## src/rtl/reaction_round_ctrl.sv

```systemverilog
// reaction_round_ctrl: round sequencer for the reaction game.
// Picks a target from rnd, lights its LED, times the response window in
// tick units, scores hits/misses, inserts a blank gap, halts after ROUNDS.
//
// Parameters:
//   ROUNDS  rounds per game (1..15)
//   WINDOW  response window in ticks (1..255)
//   GAP     blank interval between rounds in ticks (1..255)
//
// Ports:
//   clk        in   system clock, rising edge
//   reset      in   synchronous active-low reset
//   start      in   one-cycle pulse, begins a game (IDLE/DONE only)
//   tick       in   one-cycle timebase enable
//   rnd[1:0]   in   random target, 3 folds to 0
//   btn[2:0]   in   debounced press pulses, one per LED
//   led[2:0]   out  one-hot target, 0 when blank
//   score[3:0] out  hits in the current/last game
//   round_num  out  rounds completed
//   busy       out  game in progress
//   done       out  game finished, result held
//   hit        out  one-cycle pulse on a scored hit
//   miss       out  one-cycle pulse on a miss
//
// Optional feature: define STRICT_PENALTY_EN to make any non-target press
// during SHOW a miss, even when the target is pressed in the same cycle.

module reaction_round_ctrl #(
    parameter int ROUNDS = 10,
    parameter int WINDOW = 200,
    parameter int GAP    = 50
) (
    input  logic       clk,
    input  logic       reset,
    input  logic       start,
    input  logic       tick,
    input  logic [1:0] rnd,
    input  logic [2:0] btn,
    output logic [2:0] led,
    output logic [3:0] score,
    output logic [3:0] round_num,
    output logic       busy,
    output logic       done,
    output logic       hit,
    output logic       miss
);

    localparam logic [2:0] S_IDLE = 3'd0;
    localparam logic [2:0] S_PICK = 3'd1;
    localparam logic [2:0] S_SHOW = 3'd2;
    localparam logic [2:0] S_GAP  = 3'd3;
    localparam logic [2:0] S_DONE = 3'd4;

    localparam logic [7:0] WIN_LAST   = 8'(WINDOW - 1);
    localparam logic [7:0] GAP_LAST   = 8'(GAP - 1);
    localparam logic [3:0] ROUND_LAST = 4'(ROUNDS);

    logic [2:0] state_q, state_d;
    logic [1:0] tgt_q, tgt_d;
    logic [7:0] win_q, win_d;
    logic [7:0] gap_q, gap_d;
    logic [3:0] score_q, score_d;
    logic [3:0] round_q, round_d;
    logic       busy_q, busy_d;
    logic       done_q, done_d;
    logic       hit_q, hit_d;
    logic       miss_q, miss_d;

    logic [2:0] tgt_oh;
    logic       tgt_press;
    logic       penalty;
    logic       expire;
    logic       gap_end;

    assign tgt_oh    = 3'b001 << tgt_q;
    assign tgt_press = |(btn & tgt_oh);
    assign expire    = tick && (win_q == WIN_LAST);
    assign gap_end   = tick && (gap_q == GAP_LAST);

`ifdef STRICT_PENALTY_EN
    // A stray press spoils the round even if the target is also pressed.
    assign penalty = |(btn & ~tgt_oh);
`else
    assign penalty = 1'b0;
`endif

    always_comb begin
        state_d = state_q;
        tgt_d   = tgt_q;
        win_d   = win_q;
        gap_d   = gap_q;
        score_d = score_q;
        round_d = round_q;
        busy_d  = busy_q;
        done_d  = done_q;
        hit_d   = 1'b0;
        miss_d  = 1'b0;

        unique case (state_q)
            S_IDLE, S_DONE: begin
                if (start) begin
                    score_d = 4'd0;
                    round_d = 4'd0;
                    busy_d  = 1'b1;
                    done_d  = 1'b0;
                    state_d = S_PICK;
                end
            end
            S_PICK: begin
                tgt_d   = (rnd == 2'd3) ? 2'd0 : rnd;
                win_d   = 8'd0;
                state_d = S_SHOW;
            end
            S_SHOW: begin
                // Press is checked before expiry so a coincident
                // correct press still scores.
                if (penalty || tgt_press || expire) begin
                    state_d = S_GAP;
                    gap_d   = 8'd0;
                    round_d = round_q + 4'd1;
                    if (!penalty && tgt_press) begin
                        hit_d   = 1'b1;
                        score_d = score_q + 4'd1;
                    end else begin
                        miss_d = 1'b1;
                    end
                end else if (tick) begin
                    win_d = win_q + 8'd1;
                end
            end
            S_GAP: begin
                if (gap_end) begin
                    if (round_q == ROUND_LAST) begin
                        state_d = S_DONE;
                        busy_d  = 1'b0;
                        done_d  = 1'b1;
                    end else begin
                        state_d = S_PICK;
                    end
                end else if (tick) begin
                    gap_d = gap_q + 8'd1;
                end
            end
            default: begin
                state_d = S_IDLE;
                busy_d  = 1'b0;
                done_d  = 1'b0;
            end
        endcase
    end

    always_ff @(posedge clk) begin
        if (!reset) begin
            state_q <= S_IDLE;
            tgt_q   <= 2'd0;
            win_q   <= 8'd0;
            gap_q   <= 8'd0;
            score_q <= 4'd0;
            round_q <= 4'd0;
            busy_q  <= 1'b0;
            done_q  <= 1'b0;
            hit_q   <= 1'b0;
            miss_q  <= 1'b0;
        end else begin
            state_q <= state_d;
            tgt_q   <= tgt_d;
            win_q   <= win_d;
            gap_q   <= gap_d;
            score_q <= score_d;
            round_q <= round_d;
            busy_q  <= busy_d;
            done_q  <= done_d;
            hit_q   <= hit_d;
            miss_q  <= miss_d;
        end
    end

    assign led       = (state_q == S_SHOW) ? tgt_oh : 3'b000;
    assign score     = score_q;
    assign round_num = round_q;
    assign busy      = busy_q;
    assign done      = done_q;
    assign hit       = hit_q;
    assign miss      = miss_q;

endmodule

```

## config.mk

```make
export PLATFORM = ihp-sg13g2
export DESIGN_NAME = reaction_round_ctrl
export DESIGN_NICKNAME = d
export VERILOG_FILES = /design/src/rtl/reaction_round_ctrl.sv
export SDC_FILE = /design/constraint.sdc
export NUM_CORES = 1
export LEC_CHECK = 0
export ABC_AREA = 1
export ABC_CLOCK_PERIOD_IN_PS = 1010
export BUFFER_PORTS_ARGS = -buffer_cell sg13g2_buf_2
export CORE_MARGIN = 24
export CORE_UTILIZATION = 36
export DETAILED_ROUTE_END_ITERATION = 10
export SLEW_MARGIN = 10
export SYNTH_ARGS = -nofsm -noshare
export SYNTH_HDL_FRONTEND = slang
export SYNTH_SLANG_ARGS = --single-unit
```

## constraint.sdc

```tcl
create_clock -name clk -period 1.01 [get_ports clk]
set_input_delay 0.0505 -clock clk [delete_from_list [all_inputs] [get_ports clk]]
set_output_delay 0.0505 -clock clk [all_outputs]
set_load 0.05 [all_outputs]
```

Word-level counts from Yosys, hierarchy flattened:

Index checks and enable logic that the tools add are counted.

* word-level logic and storage cells: 81
* latch bits: 0
* output and inout bits: 15
* memories: 0
* bits in writable memories: 0
* bits in read-only memories: 0
* bits in registers: 33

* div/mod/pow operators: 0
* add/sub/neg operators: 4
* $lt $le $gt $ge: 0
* bitwise operators: 2
* reductions and logical operators: 17
* equality and inequality tests: 17
* muxes and demuxes: 30
* $mul: 0
* shift-type cells: 1

Operator list (count)
* two-way mux 8 bit: 5
* one-hot mux 8 bit (2 select lines): 2
* != test 2 bit (second input constant): 9
* adder 8 x 1 -> 8 bit (second input constant): 2
* two-way mux 4 bit: 4
* one-hot mux 4 bit (2 select lines): 2
* two-way mux 3 bit: 5
* one-hot mux 3 bit (4 select lines): 1
* AND reduction 3 bit: 4
* AND reduction 4 bit: 3
* adder 4 x 1 -> 4 bit (second input constant): 2
* equality test 8 x 6 -> 1 bit (second input constant): 1
* equality test 8 bit (second input constant): 1
* two-way mux 1 bit: 8
* equality test 3 x 2 -> 1 bit (second input constant): 2
* one-hot mux 1 bit (3 select lines): 2
* nonzero test 2 bit: 3
* equality test 4 bit (second input constant): 1
* OR reduction 2 bit: 2
* AND 3 bit: 1
* equality test 3 x 1 -> 1 bit (second input constant): 1
* equality test 3 bit (second input constant): 1
* zero test 3 bit: 1
* OR reduction 3 bit: 1
* other kinds (6): 7

Depth between registers and ports, before layout:

Gate-level depths: netlist of run 1.

* depth after elaboration: 6
* mapped depth: 11

Worst setup path before layout of run 1:

OpenSTA, ideal clock, no wires.

* path type: register to output
* start: reg state_q[1]
* end: out led[0]
* cell stages (with the launch flop): 6
* arrival: 1.120 ns
* required time: 0.959 ns
* slack: -0.160 ns
* path through: dfrbpq_1 > inv_4 > nor3_2 > inv_2 > buf_1 > nor3_1

* word-level cells in the longest chain between the ends: 2

RTL lines
* start, declared: RTL line 58 `logic [2:0] state_q, state_d;`
* start signal, assigned: RTL line 165 `state_q <= state_d;`
* equality test 3 x 2 -> 1 bit: RTL line 178 `assign led = (state_q == S_SHOW) ? tgt_oh : 3'b000;`
* two-way mux 3 bit: RTL line 178
* end, declared: RTL line 39 `output logic [2:0] led,`

Every way passes these cells.

Worst setup path in the final report of run 1:

* start: reg win_q[1]
* end: reg gap_q[7]

* word-level cells in the longest chain between the ends: 5

RTL lines
* start, declared: RTL line 60 `logic [7:0] win_q, win_d;`
* start signal, assigned: RTL line 167 `win_q <= win_d;`
* equality test 8 bit: RTL line 77 `assign expire = tick && (win_q == WIN_LAST);`
* logical AND 1 bit: RTL line 77
* logical OR 1 bit: RTL line 117 `if (penalty || tgt_press || expire) begin`
* != test 2 bit (no source line)
* AND reduction 4 bit (no source line)
* end signal, assigned: RTL line 168 `gap_q <= gap_d;`
* end, declared: RTL line 61 `logic [7:0] gap_q, gap_d;`

Every way passes these cells.
A chain may end at the register's enable or synchronous reset.

==> results, run 1 <==
- After global routing the overflow that remains totals 0.
- The total power per unit cell area is ~820 nW/µm².
- The count of cells in the finished layout, fillers not included, comes to 438.
- The DRC violations left is 0.
- The highest-utilization routing layer at the global route stage is Metal2.
- The max-fanout violation count came to 0.
- The biggest area contributor in the post-synthesis netlist is dfrbpq_1.
- Counting along the longest clock path gives a buffer depth of 2.
- The tree is rooted in a buf_4.
- In the post-synthesis netlist, the biggest area contributors are dfrbpq_1 (45%), nand2_1 (14%), nor2_1 (7.7%), a21oi_1 (7.6%), nor3_1 (6.1%).
- The starting utilization of the core area is 38.01%.
- Setup repair after global routing could not meet its margin everywhere.
- The mean cell area of the mapped netlist is between 10 and 15 µm².
- The number of DRC violations after detailed-routing iteration 0 is about 130.
- The floorplan step set the die width to between 100 and 150 µm.
- The switching power as a share of total power is 31.06%.
- Headroom to the max-slew limit came out at between 90% and 100%.
- The number of antenna diodes in the final layout is 0.
- The critical-path maximum fanout is 6.
- The top cell family by delay on the critical path is simple AND/OR/NAND/NOR gates.
- For this run, the top clock speed supported by timing is between 800 and 900 MHz.
- The final clock period utilization by the worst path is 114.9%.
- In the global route stage, Metal4 resource usage came out at less than 1%.
- For this design, the slowest cell found on the critical path is dfrbpq_2.
- Counting every instance in the synthesized netlist gives approximately 270.
- The leakage component of the power is 276.0 nW.
- The cell internal power dissipation is approximately 3.0 mW.
- IR analysis of the VDD net gives a maximum drop of between 6 and 7 mV.
- Using the TritonRoute via totals, the vias-per-cell ratio works out to between 4 and 5.
- The tree built by TritonCTS fans out to 33 sinks.
- Data on the critical path arrives at its endpoint at ~1.3 ns.
- The count of nets after finishing is approximately 440.
- The share of total power dissipated in combinational logic is roughly 38%.
- After clock tree synthesis, the clock-pin slew on the worst setup and hold paths is around 0.050 ns.
- The yosys synthesis warning count is 1.
- Max-cap violations in this run came to 0.
- The area growth from synthesis to final layout is 47.53%.
- Together, buffers and inverters on the worst path number 3.
- Across all hold checks on the routed design, the worst slack comes to 0.03564 ns.
- After synthesis, the largest area contributor takes up between 40% and 50% of total cell area.
- The kind of end point of the critical path is a register.
- The routed layout has about 2200 vias.
- Detailed placement ended at an HPWL of 5737 µm.
- The proportion of power drawn by the clock network is 16.0%.
- Setup total negative slack on the finished layout was measured at -2.952 ns.
- The overall power after layout is around 4.3 mW.
- The setup slack after layout is -0.1507 ns.
- Buffers inserted during clock tree synthesis total 9.
- The initial antenna violation count was 0.
- nand2_1 is the most common cell in the netlist.
- The slew at the pin closest to its max-slew limit is 0.2086 ns.
- Counting instances, the worst hold path has a depth of 3.
- The minimum period implied by the final worst setup slack is 1.161 ns.
- The count of cells along the worst register-to-register path is 11.
- The number of antenna-violating nets in the routed design is 0.
- The sequential-to-total area share from yosys stat is a little under half.
- The netlist area before placement is 3569 µm².
- The run finished, with violations left.
- After synthesis the netlist holds a flip-flop and latch count of 33.
- The number of placed instances, taps included is ~400.
- The total count of hold-check failures in the final report is 0.
- The critical path goes through nand3_1, buf_1, nor2_2, nand2_2, nand3_1, buf_2, nand2_2, nor2b_2, buf_8, nand2_2, a21oi_2.
- The final layout contains routed wiring with a total length of between 7000 and 8000 µm.
- Prior to clock tree synthesis, the placed netlist has a worst setup slack of -0.1071 ns.
- After synthesis, the most frequently instantiated cells are nand2_1 (69), nor2_1 (38), dfrbpq_1 (33), a21oi_1 (30), inv_1 (26).
- The number of global-route vias before repair is between 2000 and 2500.
- The setup violation total in the final timing report is 31.
- The vertical extent of the die is ~150 µm.
- The longest individual stage delay on the worst path is 0.19 ns.
- The Metal2 capacity usage during global routing is 11.68%.
- The count of filler cells inserted in the layout is ~580.
- The share of total power dissipated in sequential elements is approximately 46%.
- Clock latency on the worst-skew pair, taken at its later pin, is about 0.23 ns.
- The total iterations of the first detailed-routing run is 4.
- The number of slew-limit violations in the final report is 0.
- The Metal3 usage is 8.497%.
- The CTS tree is done.
- Dividing the detail-routed wire length by the instance count gives about 18 µm.
- The global-route wire length before repair is around 12000 µm.
- In this run the number of cells on the critical path is 11.
- The number of different library cells used by synthesis comes to 23.
- The core region area is between 9000 and 10000 µm².
- Routability-driven placement finished with a final weighted congestion of just under 0.5.
- The critical path is of the register to register type.
- The tightest min-delay check is of the input pin to register type.
- In the final layout, the multi-input gates occupy 1932 µm².
- The flow inserted 0 tap cells.
- The net switching power is about 1.3 mW.
- The die covers ~22000 µm².
- The top-level I/O count is 24.
- The overall routing resource usage is ~5%.
- The leading register cell type out of synthesis is dfrbpq_1.
- Port buffering added 23 buffers.
- At the worst endpoint, the required time is about 1.1 ns.
- The cell seen most often among critical-path stages is nand2_2.
- Entering global routing, the biggest net connects 9 pins.
- The number of cell rows is 25.
- Across the whole layout, storage elements account for 1633 µm².
- The worst setup path is launched from a register.
- The checks that failed: negative setup slack.
- In this run the number of H-tree levels came out at 3.
- The setup clock skew after layout is ~0.0085 ns.
- The share of post-route cells with drive strength above 1 is around 29%.
## tightest hold or removal path: stages
cell and delay [ns]:
buf_2 0.11, nand2_2 0.05, nor2_2 0.02
## per-layer routing
layer   vias up  wire (µm)
Metal5        -          0
Metal4        0        303
Metal3       54       3393
Metal1     1201          -
Metal2      932       4172
## registers in the layout (all words and copies together) (netlist names)
name / flops
state_q: 3
tgt_q: 2
busy: 1
round_num: 4
gap_q: 8
hit: 1
win_q: 8
done: 1
miss: 1
score: 4
## path summary, 6_finish.rpt
kind             from       end  slack [ns]
min reg2reg  gap_q[3]  gap_q[3]        0.30
min             reset  gap_q[1]        0.04
max          win_q[1]  gap_q[7]       -0.15
max reg2reg  win_q[1]  gap_q[7]       -0.15
## metrics by stage
step	utilization (%)	cell area, µm²
2_1_floorplan	-	3818
3_3_place_gp	48.72	4574
3_5_place_dp	48.72	4574
4_1_cts	53.62	5035
5_1_grt	56.08	5265
6_report	56.08	5265
## power by group through the flow
stage / clock network (mW) / registers, mW / logic, mW
after CTS: 0.719 / 1.97 / 1.51
final: 0.691 / 1.98 / 1.64
after floorplan: 0 / 2.07 / 0.690
after global routing: 0.782 / 1.99 / 1.79
after detailed placement: 0 / 2.00 / 1.21
after global placement: 0 / 1.99 / 1.20
## kinds of logic after synthesis
logic type / count (synthesis) / share of synthesized area, %
simple gates: 165 / 37.52
compound gates: 35 / 8.998
flops: 33 / 45.30
buf+inv: 37 / 7.168
xor+xnor: 2 / 0.8134
other cells: 1 / 0.2034
## final cells by class
class	count	share of cell area (%)
Clock buffer	9	2.481
Clock inverter	7	0.7236
Inverter	31	3.549
Sequential cell	33	31.01
Tie cell	33	4.549
Multi-Input combinational cell	202	36.70
Timing Repair Buffer	123	20.99
## placed cells by master (no fill, tap or decap), drive strengths merged, types with 2 or more instances in the layout
cell    netlist  layout
xnor2         2       2
inv          31      38
dfrbpq       33      33
a21oi        30      30
nand3        19      19
buf           6     131
tiehi         1      33
nor3         26      26
nor2b         5       5
nand2b        5       5
o21ai         4       4
nand2        71      71
nor2         38      38
## what timing repair did
item,in CTS,in global routing
hold buffers,0,1
pin swaps,6,19
gates cloned,0,0
setup buffers,9,9
gates resized for setup,36,45
endpoints found under the setup margin,31,33
endpoints found under the hold margin,0,1
Power figures use the tool's default switching activity.
==> inputs of run 2 (changes only) <==
--- a/config.mk
+++ b/config.mk
@@ -6,8 +6,9 @@
 export NUM_CORES = 1
 export LEC_CHECK = 0
 export ABC_AREA = 1
-export ABC_CLOCK_PERIOD_IN_PS = 1010
+export ABC_CLOCK_PERIOD_IN_PS = 1200
 export BUFFER_PORTS_ARGS = -buffer_cell sg13g2_buf_2
+export CORE_ASPECT_RATIO = 2
 export CORE_MARGIN = 24
 export CORE_UTILIZATION = 36
 export DETAILED_ROUTE_END_ITERATION = 10
==> constraint.sdc (replaced) <==
create_clock -name clk -period 1.2 [get_ports clk]
set_input_delay 0.06 -clock clk [delete_from_list [all_inputs] [get_ports clk]]
set_output_delay 0.06 -clock clk [all_outputs]
set_load 0.05 [all_outputs]
==> run 2 against run 1 <==
  * The flow now finishes without violations
  * Cell area down 14%
  * Register-to-register slack better by 0.21 ns
  * Power down 24%
  * Global-route usage down 0.34 points
  * Die area up 2.7%
  * Flip-flop and latch count unchanged
  * First-iteration DRC count down 2.4%
  * Setup slack better by 0.21 ns
  * Count of clock-buffer cells in the layout unchanged
  * Combinational power down 37%
  * Largest cell class unchanged
==> results, run 2 (synthesis gave the netlist of run 1 again) <==
- The max-fanout violation count is 0.
- The clock passes through at most 2 buffers.
- The Metal2 layer wirelength in the final routing is around 4300 µm.
- At the end of routability-driven placement, the weighted congestion stood at ~0.52.
- The largest registers in the layout are gap_q (8), win_q (8).
- The register-to-register setup slack is 0.06 ns.
- Row generation in the floorplan step produced 36 rows.
- Buffers inserted during clock tree synthesis total 9.
- Relative to the synthesized area, the layout overhead comes to 26.84%.
- The setup clock skew after layout is approximately 0.0047 ns.
- The critical-path maximum fanout is 4.
- The x dimension of the die is 118.4 µm.
- For this run, the total global-route usage over all layers was measured as 4.659%.
- The clock latency on the worst-skew pair is between 0.2 and 0.25 ns.
- In the layout the commonest cells are nand2_1 (64), nor2_1 (34), buf_1 (34).
- On the worst path, the slowest cell contributes a delay of around 0.19 ns.
- The worst setup path is captured at a register.
- STA classifies the critical path startpoint as a register.
- The number of global-route vias before repair is around 1800.
- The initial antenna violation count was 0.
- STA puts the critical path data arrival time at about 1.2 ns.
- The layout has approximately 610 filler cells.
- The first TritonRoute pass finished after 4 iterations.
- The DRC violations left is 0.
- For this design, the slowest cell found on the critical path is dfrbpq_1.
- The category of the critical setup timing path is register to register.
- In this run the tool buffered the top-level ports with 23 buffer cells.
- The total count of hold-check failures in the final report is 0.
- IR analysis of the VDD net gives a maximum drop of about 6.1 mV.
- The flow ran to the end, and the final reports show no timing, DRC or antenna violations.
- Derived from the worst setup path, the maximum achievable clock frequency is slightly below 900 MHz.
- The number of DRC violations after detailed-routing iteration 0 is ~120.
- Measured along the y axis, the die boundary spans around 190 µm.
- The number of hold buffers added after CTS was 0.
- At the pin with the least slew margin, the transition time is roughly 0.23 ns.
- Measured on the finished design, the core utilization comes to 47.47%.
- Walking the worst path, the cells encountered are nand3_1, buf_4, buf_1, nor3_1, nand2_1, inv_1, nand2_1, nor2_1, nor2_1, nor3_1.
- Setup repair after global routing could not meet its margin everywhere.
- The tool flagged a number of max-cap violations equal to 0.
- The data required time at the worst endpoint is about 1.3 ns.
- The core region is around 9500 µm².
- CTS built an H-tree with a depth of 3.
- The cell chosen for the clock root is buf_4.
- Once the floorplan was initialized, standard cells occupied a little under two fifths of the core.
- The relative max-transition margin is 90.87%.
- The HPWL after detailed placement is between 5000 and 6000 µm.
- The number of well-tap cells placed is 0.
- Entering global routing, the biggest net connects 9 pins.
- Together, buffers and inverters on the worst path number 3.
- The overflow left after global routing is 0.
- The die covers 22360 µm².
- After detailed routing, the average wire length per cell comes to around 18 µm.
- Summing internal, switching and leakage power gives 3.293 mW.
- The number of sinks handled by clock tree synthesis is 33.
- The routed design uses around 300 µm of Metal4 wire.
- The CTS tree is done.
- The setup violation total in the final timing report is 0.
- The routed layout has between 1500 and 2000 vias.
- The repair_antennas step left the layout with diodes totalling 0.
- The top-level I/O count is 24.
- The leakage component of the power is ~320 nW.
- The count of nets after finishing is just under 400.
- The share of post-route cells with drive strength above 1 is 17.85%.
- The number of slew-limit violations in the final report is 0.
- Once detail routing completed, the nets flagged for antenna violations numbered 0.
- The first global-routing pass estimated 11350 µm of wire.
- The clock transition time at the flip-flop clock pins of the worst setup and hold paths is ~0.04 ns.
- The post-detailed-routing wire length is ~7000 µm.
- The detail-routed via count per cell is 5.160.
- Wire segments on Metal3 add up to between 2000 and 2500 µm in the final route.
- The most frequent standard cell in the layout excluding fill and tap cells is nand2_1.
- The top cell family by delay on the critical path is simple AND/OR/NAND/NOR gates.
- Of the available clock period, the critical path in the final layout requires 95.00%.
- The minimum period implied by the final worst setup slack is about 1.1 ns.
- The path class of the tightest hold or removal check is input pin to register.
- The total power per unit cell area is 727.4 nW/µm².
## run 2: changes by cell type in the layout (fill, tap and decap cells not counted), moves of 8 or more
cell | before | now
nand2_1 | 48 | 64
nor2_1 | 26 | 34
nor2_2 | 12 | 4
a21oi_1 | 18 | 30
a21oi_2 | 12 | 0
nand2_2 | 23 | 7
buf_1 | 84 | 34
## run 2: worst reg2reg max path, stage by stage (launching register included)
cell and delay [ns]:
dfrbpq_1 0.19, nand3_1 0.10, buf_4 0.11, buf_1 0.07, nor3_1 0.11, nand2_1 0.09
inv_1 0.06, nand2_1 0.09, nor2_1 0.08, nor2_1 0.04, nor3_1 0.07
## run 2: what timing repair did
item / in CTS / in global routing
endpoints found under the hold margin: 0 / 0
resized for setup: 0 / 19
setup buffers: 0 / 12
endpoints found under the setup margin: 0 / 29
## run 2: path summary, 6_finish.rpt
check                           cells after the start  endpoint     start
worst max-delay path                               10  win_q[7]  win_q[2]
worst min-delay path                                3  tgt_q[1]    rnd[1]
worst max register to register                     10  win_q[7]  win_q[2]
worst min register to register                      2  gap_q[5]  gap_q[5]
## run 2: through the flow
stage	std cells	setup TNS [ns]	hold WS, ns	setup WS [ns]	instance area (µm²)
floorplan	305	0	0.1727	0.02043	3801
global placement	353	0	0.2600	0.06948	4200
detailed placement	353	0	0.2592	0.02997	4200
CTS	369	0	0.009502	0.01011	4369
global route	381	-0.4409	0.009206	-0.08821	4527
finish	381	0	0.02815	0.06006	4527
## run 2: area by class of cell
type,instances,area [µm²],area share [%]
Multi-Input combinational cell,202,1729,38.20
Clock buffer,9,130.6,2.886
Sequential cell,33,1624,35.87
Timing Repair Buffer,66,584.2,12.91
Tie cell,33,239.5,5.291
Inverter,31,181.4,4.008
Clock inverter,7,38.10,0.8417
## run 2: layer usage
layer / track usage, % / part of all wire [%] / vias up
Metal4: 0.6019 / 4.3 / 0
Metal5: 0 / 0 / -
Metal2: 13.33 / 62 / 824
Metal3: 5.663 / 34 / 47
Metal1: - / - / 1095
## run 2: power breakdown
part,internal [mW],switching [mW]
logic,0.394,0.650
clock network,0.292,0.283
registers,1.62,0.0578
total,2.30,0.991
==> inputs of run 3 (changes only) <==
--- a/config.mk
+++ b/config.mk
@@ -12,6 +12,7 @@
 export CORE_MARGIN = 24
 export CORE_UTILIZATION = 36
 export DETAILED_ROUTE_END_ITERATION = 10
+export SETUP_SLACK_MARGIN = 0.2
 export SLEW_MARGIN = 10
 export SYNTH_ARGS = -nofsm -noshare
 export SYNTH_HDL_FRONTEND = slang
==> run 3 against run 2 <==
  * The flow now finishes with violations (negative setup slack)
  * Wire length is 28% higher
  * Maximum frequency is 12% lower
  * Sequential share of layout area is 5.8 points lower
  * Flip-flop and latch count stayed put
  * Power is 23% higher
  * Cell area is 21% higher
  * Register-to-register slack worse by 0.16 ns
  * Die area stayed put
  * Non-clock buffer count is 39 higher
  * Via count is 14% higher
==> results, run 3 (synthesis gave the netlist of run 1 again) <==
- The number of global-route vias before repair came to about 2000.
- The fmax is around 770 MHz.
- The total iterations of the first detailed-routing run is 4.
- Entering global routing, the biggest net connects 9 pins.
- The final reports fail on negative setup slack.
- After detailed placement, the design holds a cell count of approximately 350.
- In this run, flip-flops and latches consume 41.5% of the power.
- Summed over all cells, the static leakage comes to 281.9 nW.
- For this run, design rule violations remaining after detail routing come to 0.
- The beginning of the worst register-to-register path is tgt_q[0].
- The tightest min-delay check is of the input pin to register type.
- The slew at the pin closest to its max-slew limit is ~0.23 ns.
- The capture point of the worst reg-to-reg path is score[0].
- The relative max-transition margin is 90.94%.
- In the detailed route, the total length drawn on Metal4 is between 700 and 800 µm.
- The post-detailed-placement half-perimeter wirelength is about 5900 µm.
- The number of antenna-violating nets in the routed design is 0.
- The final clock period utilization by the worst path is 108.1%.
- In the final layout, the registers with the most flip-flops are gap_q (8), win_q (8).
- The later pin in the worst-skew pair is clocked with a latency of ~0.22 ns.
- The number of slew-limit violations in the final report is 0.
- In this run the worst path has a maximum fanout of 3.
- Leaving out fill and tap cells, the most frequent cell in the layout is buf_1.
- The proportion of power drawn by the clock network is 14.7%.
- For this design the top-level I/O count stands at 24.
- The setup slack after layout is -0.09695 ns.
- The logic gate share of total power is between 40% and 50%.
- The max-fanout violation count was 0.
- The detailed router put a total of 5231 µm of wire on Metal2.
- The net switching power is around 1.3 mW.
- The startpoint type of the worst setup path is a register.
- The cell chosen for the clock root is buf_4.
- The clock transition time at the flip-flop clock pins of the worst setup and hold paths is 0.04 ns.
- The worst setup path is captured at a register.
- The count of cells in the finished layout, fillers not included, comes to 420.
- The total count of hold-check failures in the final report came to 0.
- The x dimension of the die is between 100 and 150 µm.
- Once the floorplan was initialized, standard cells occupied 37.42% of the core.
- Between clock sinks in the finished design, the worst skew comes to slightly below 0.007 ns.
- The H-tree was split into 3 levels.
- The worst-case vdd ir drop is 5.334 mV.
- The number of sinks handled by clock tree synthesis is 33.
- The number of hold buffers added after CTS was 0.
- The cell internal power dissipation is about 2.8 mW.
- The switching power as a share of total power is a little under a third.
- Setup violations remaining at the end of the flow were counted as 21.
- The antenna diode count is 0.
- Global routing consumed, over all layers together, between 5 and 6% of the routing resources.
- Along the worst hold path, the cell count comes to 3.
- The category of the critical setup timing path is register to register.
- The CTS tree is done.
- The top cell types in the final layout, fill and taps aside, are buf_1 (62), nand2_1 (37), nand2_2 (34).
- The total power per unit cell area is 742.2 nW/µm².
- Wire segments on Metal3 add up to between 2000 and 3000 µm in the final route.
- The count of nets after finishing is between 400 and 500.
- The flow ran to the end, but the final reports show violations.
- The tightest hold path in the finished design has a slack of roughly 0.016 ns.
- Following the worst setup path forward leads to its endpoint at score[0].
- The die outline area is about 22000 µm².
- After global routing the overflow that remains totals 0.
- Counting along the longest clock path gives a buffer depth of 2.
- The core region is 9536 µm².
- Port buffering added 23 buffers.
- The global-route wire length before repair is 13270 µm.
- The vertical extent of the die is approximately 190 µm.
- The area growth from synthesis to final layout is 52.87%.
- The vias after detailed routing is 2232.
- The detail-routed via count per cell is ~5.3.
- The floorplan has 36 rows.
- TritonCTS created 9 clock buffers.
- For flop-to-flop paths, the worst setup slack is -0.1 ns.
- Setup repair after global routing could not meet its margin everywhere.
- Measured in cells, the most critical reg-to-reg path has a length of 12.
- After layout, the minimum clock period comes to 1.297 ns.
- The share of post-route cells with drive strength above 1 is ~40%.
- The routed design has between 8000 and 9000 µm of wire.
- The number of well-tap cells placed is 0.
- At the worst endpoint, the required time is 1.30 ns.
- The number of DRC violations after detailed-routing iteration 0 is approximately 180.
- The arrival time of data at the critical path endpoint is 1.39 ns.
- Dividing the detail-routed wire length by the instance count gives around 21 µm.
- Across the run, the number of max-cap violations was 0.
- The most critical setup path has its startpoint at tgt_q[0].
- Routability-driven placement finished with a final weighted congestion of roughly 0.5.
- The initial antenna violation count is 0.
[run 3: cell type report]
| type | instances | area, µm² |
|---|---|---|
| clock inverters | 7 | 38.10 |
| clock buffers | 9 | 130.6 |
| flip-flops and latches | 33 | 1640 |
| tie cells | 33 | 239.5 |
| fillers | 551 | 4081 |
| multi-input cells | 202 | 2070 |
| inverters | 31 | 210.5 |
| repair buffers | 105 | 1127 |
[run 3: worst min-delay path by stage]
stage	from	end	slack, ns
after floorplan	rnd[1]	tgt_q[1]	0.17
after global placement	reset	gap_q[1]	0.25
after detailed placement	reset	gap_q[1]	0.26
after CTS	reset	gap_q[1]	0.01
after global routing	reset	gap_q[1]	0.0005
final	reset	gap_q[1]	0.02
[run 3: what timing repair did]
item | CTS | global route
setup buffers | 38 | 21
cloned | 0 | 0
endpoints found under the setup margin | 34 | 34
pin swaps | 22 | 26
resized for setup | 64 | 68
[run 3: power groups by stage]
| stage | Combinational, mW | Clock, mW | Sequential [mW] |
|---|---|---|---|
| 6_report | 1.77 | 0.596 | 1.68 |
| 3_3_place_gp | 0.890 | 0 | 1.69 |
| 2_1_floorplan | 0.583 | 0 | 1.74 |
| 3_5_place_dp | 0.901 | 0 | 1.70 |
| 4_1_cts | 1.38 | 0.607 | 1.67 |
| 5_1_grt | 1.89 | 0.648 | 1.69 |
[run 3: critical path: stages, from the launching register on]
cell      delay (ns)
dfrbpq_2        0.21
buf_2           0.09
nand3_1         0.12
nand2_1         0.09
nor2b_2         0.05
buf_1           0.07
buf_1           0.06
buf_1           0.08
buf_1           0.08
buf_1           0.08
nor2_2          0.09
o21ai_1         0.07
a21oi_1         0.07
[run 3: layer usage]
layer	part of all wire, %	global-route usage, %
Metal5	0.37	0
Metal4	8.0	0.4151
Metal3	33	6.660
Metal2	58	15.73
[run 3: per-stage QoR]
step                area, µm²  util, %  total power, mW  TNS (ns)  setup WS (ns)
finish                   5456    57.21            4.050   -0.5330       -0.09695
global route             5456    57.21            4.228    -2.456        -0.1696
CTS                      4977    52.19            3.661         0       0.008787
detailed placement       4142    43.44            2.597   -0.3210       -0.06931
global placement         4142    43.44            2.584   -0.2219       -0.05909
floorplan                3819        -            2.321         0        0.04425
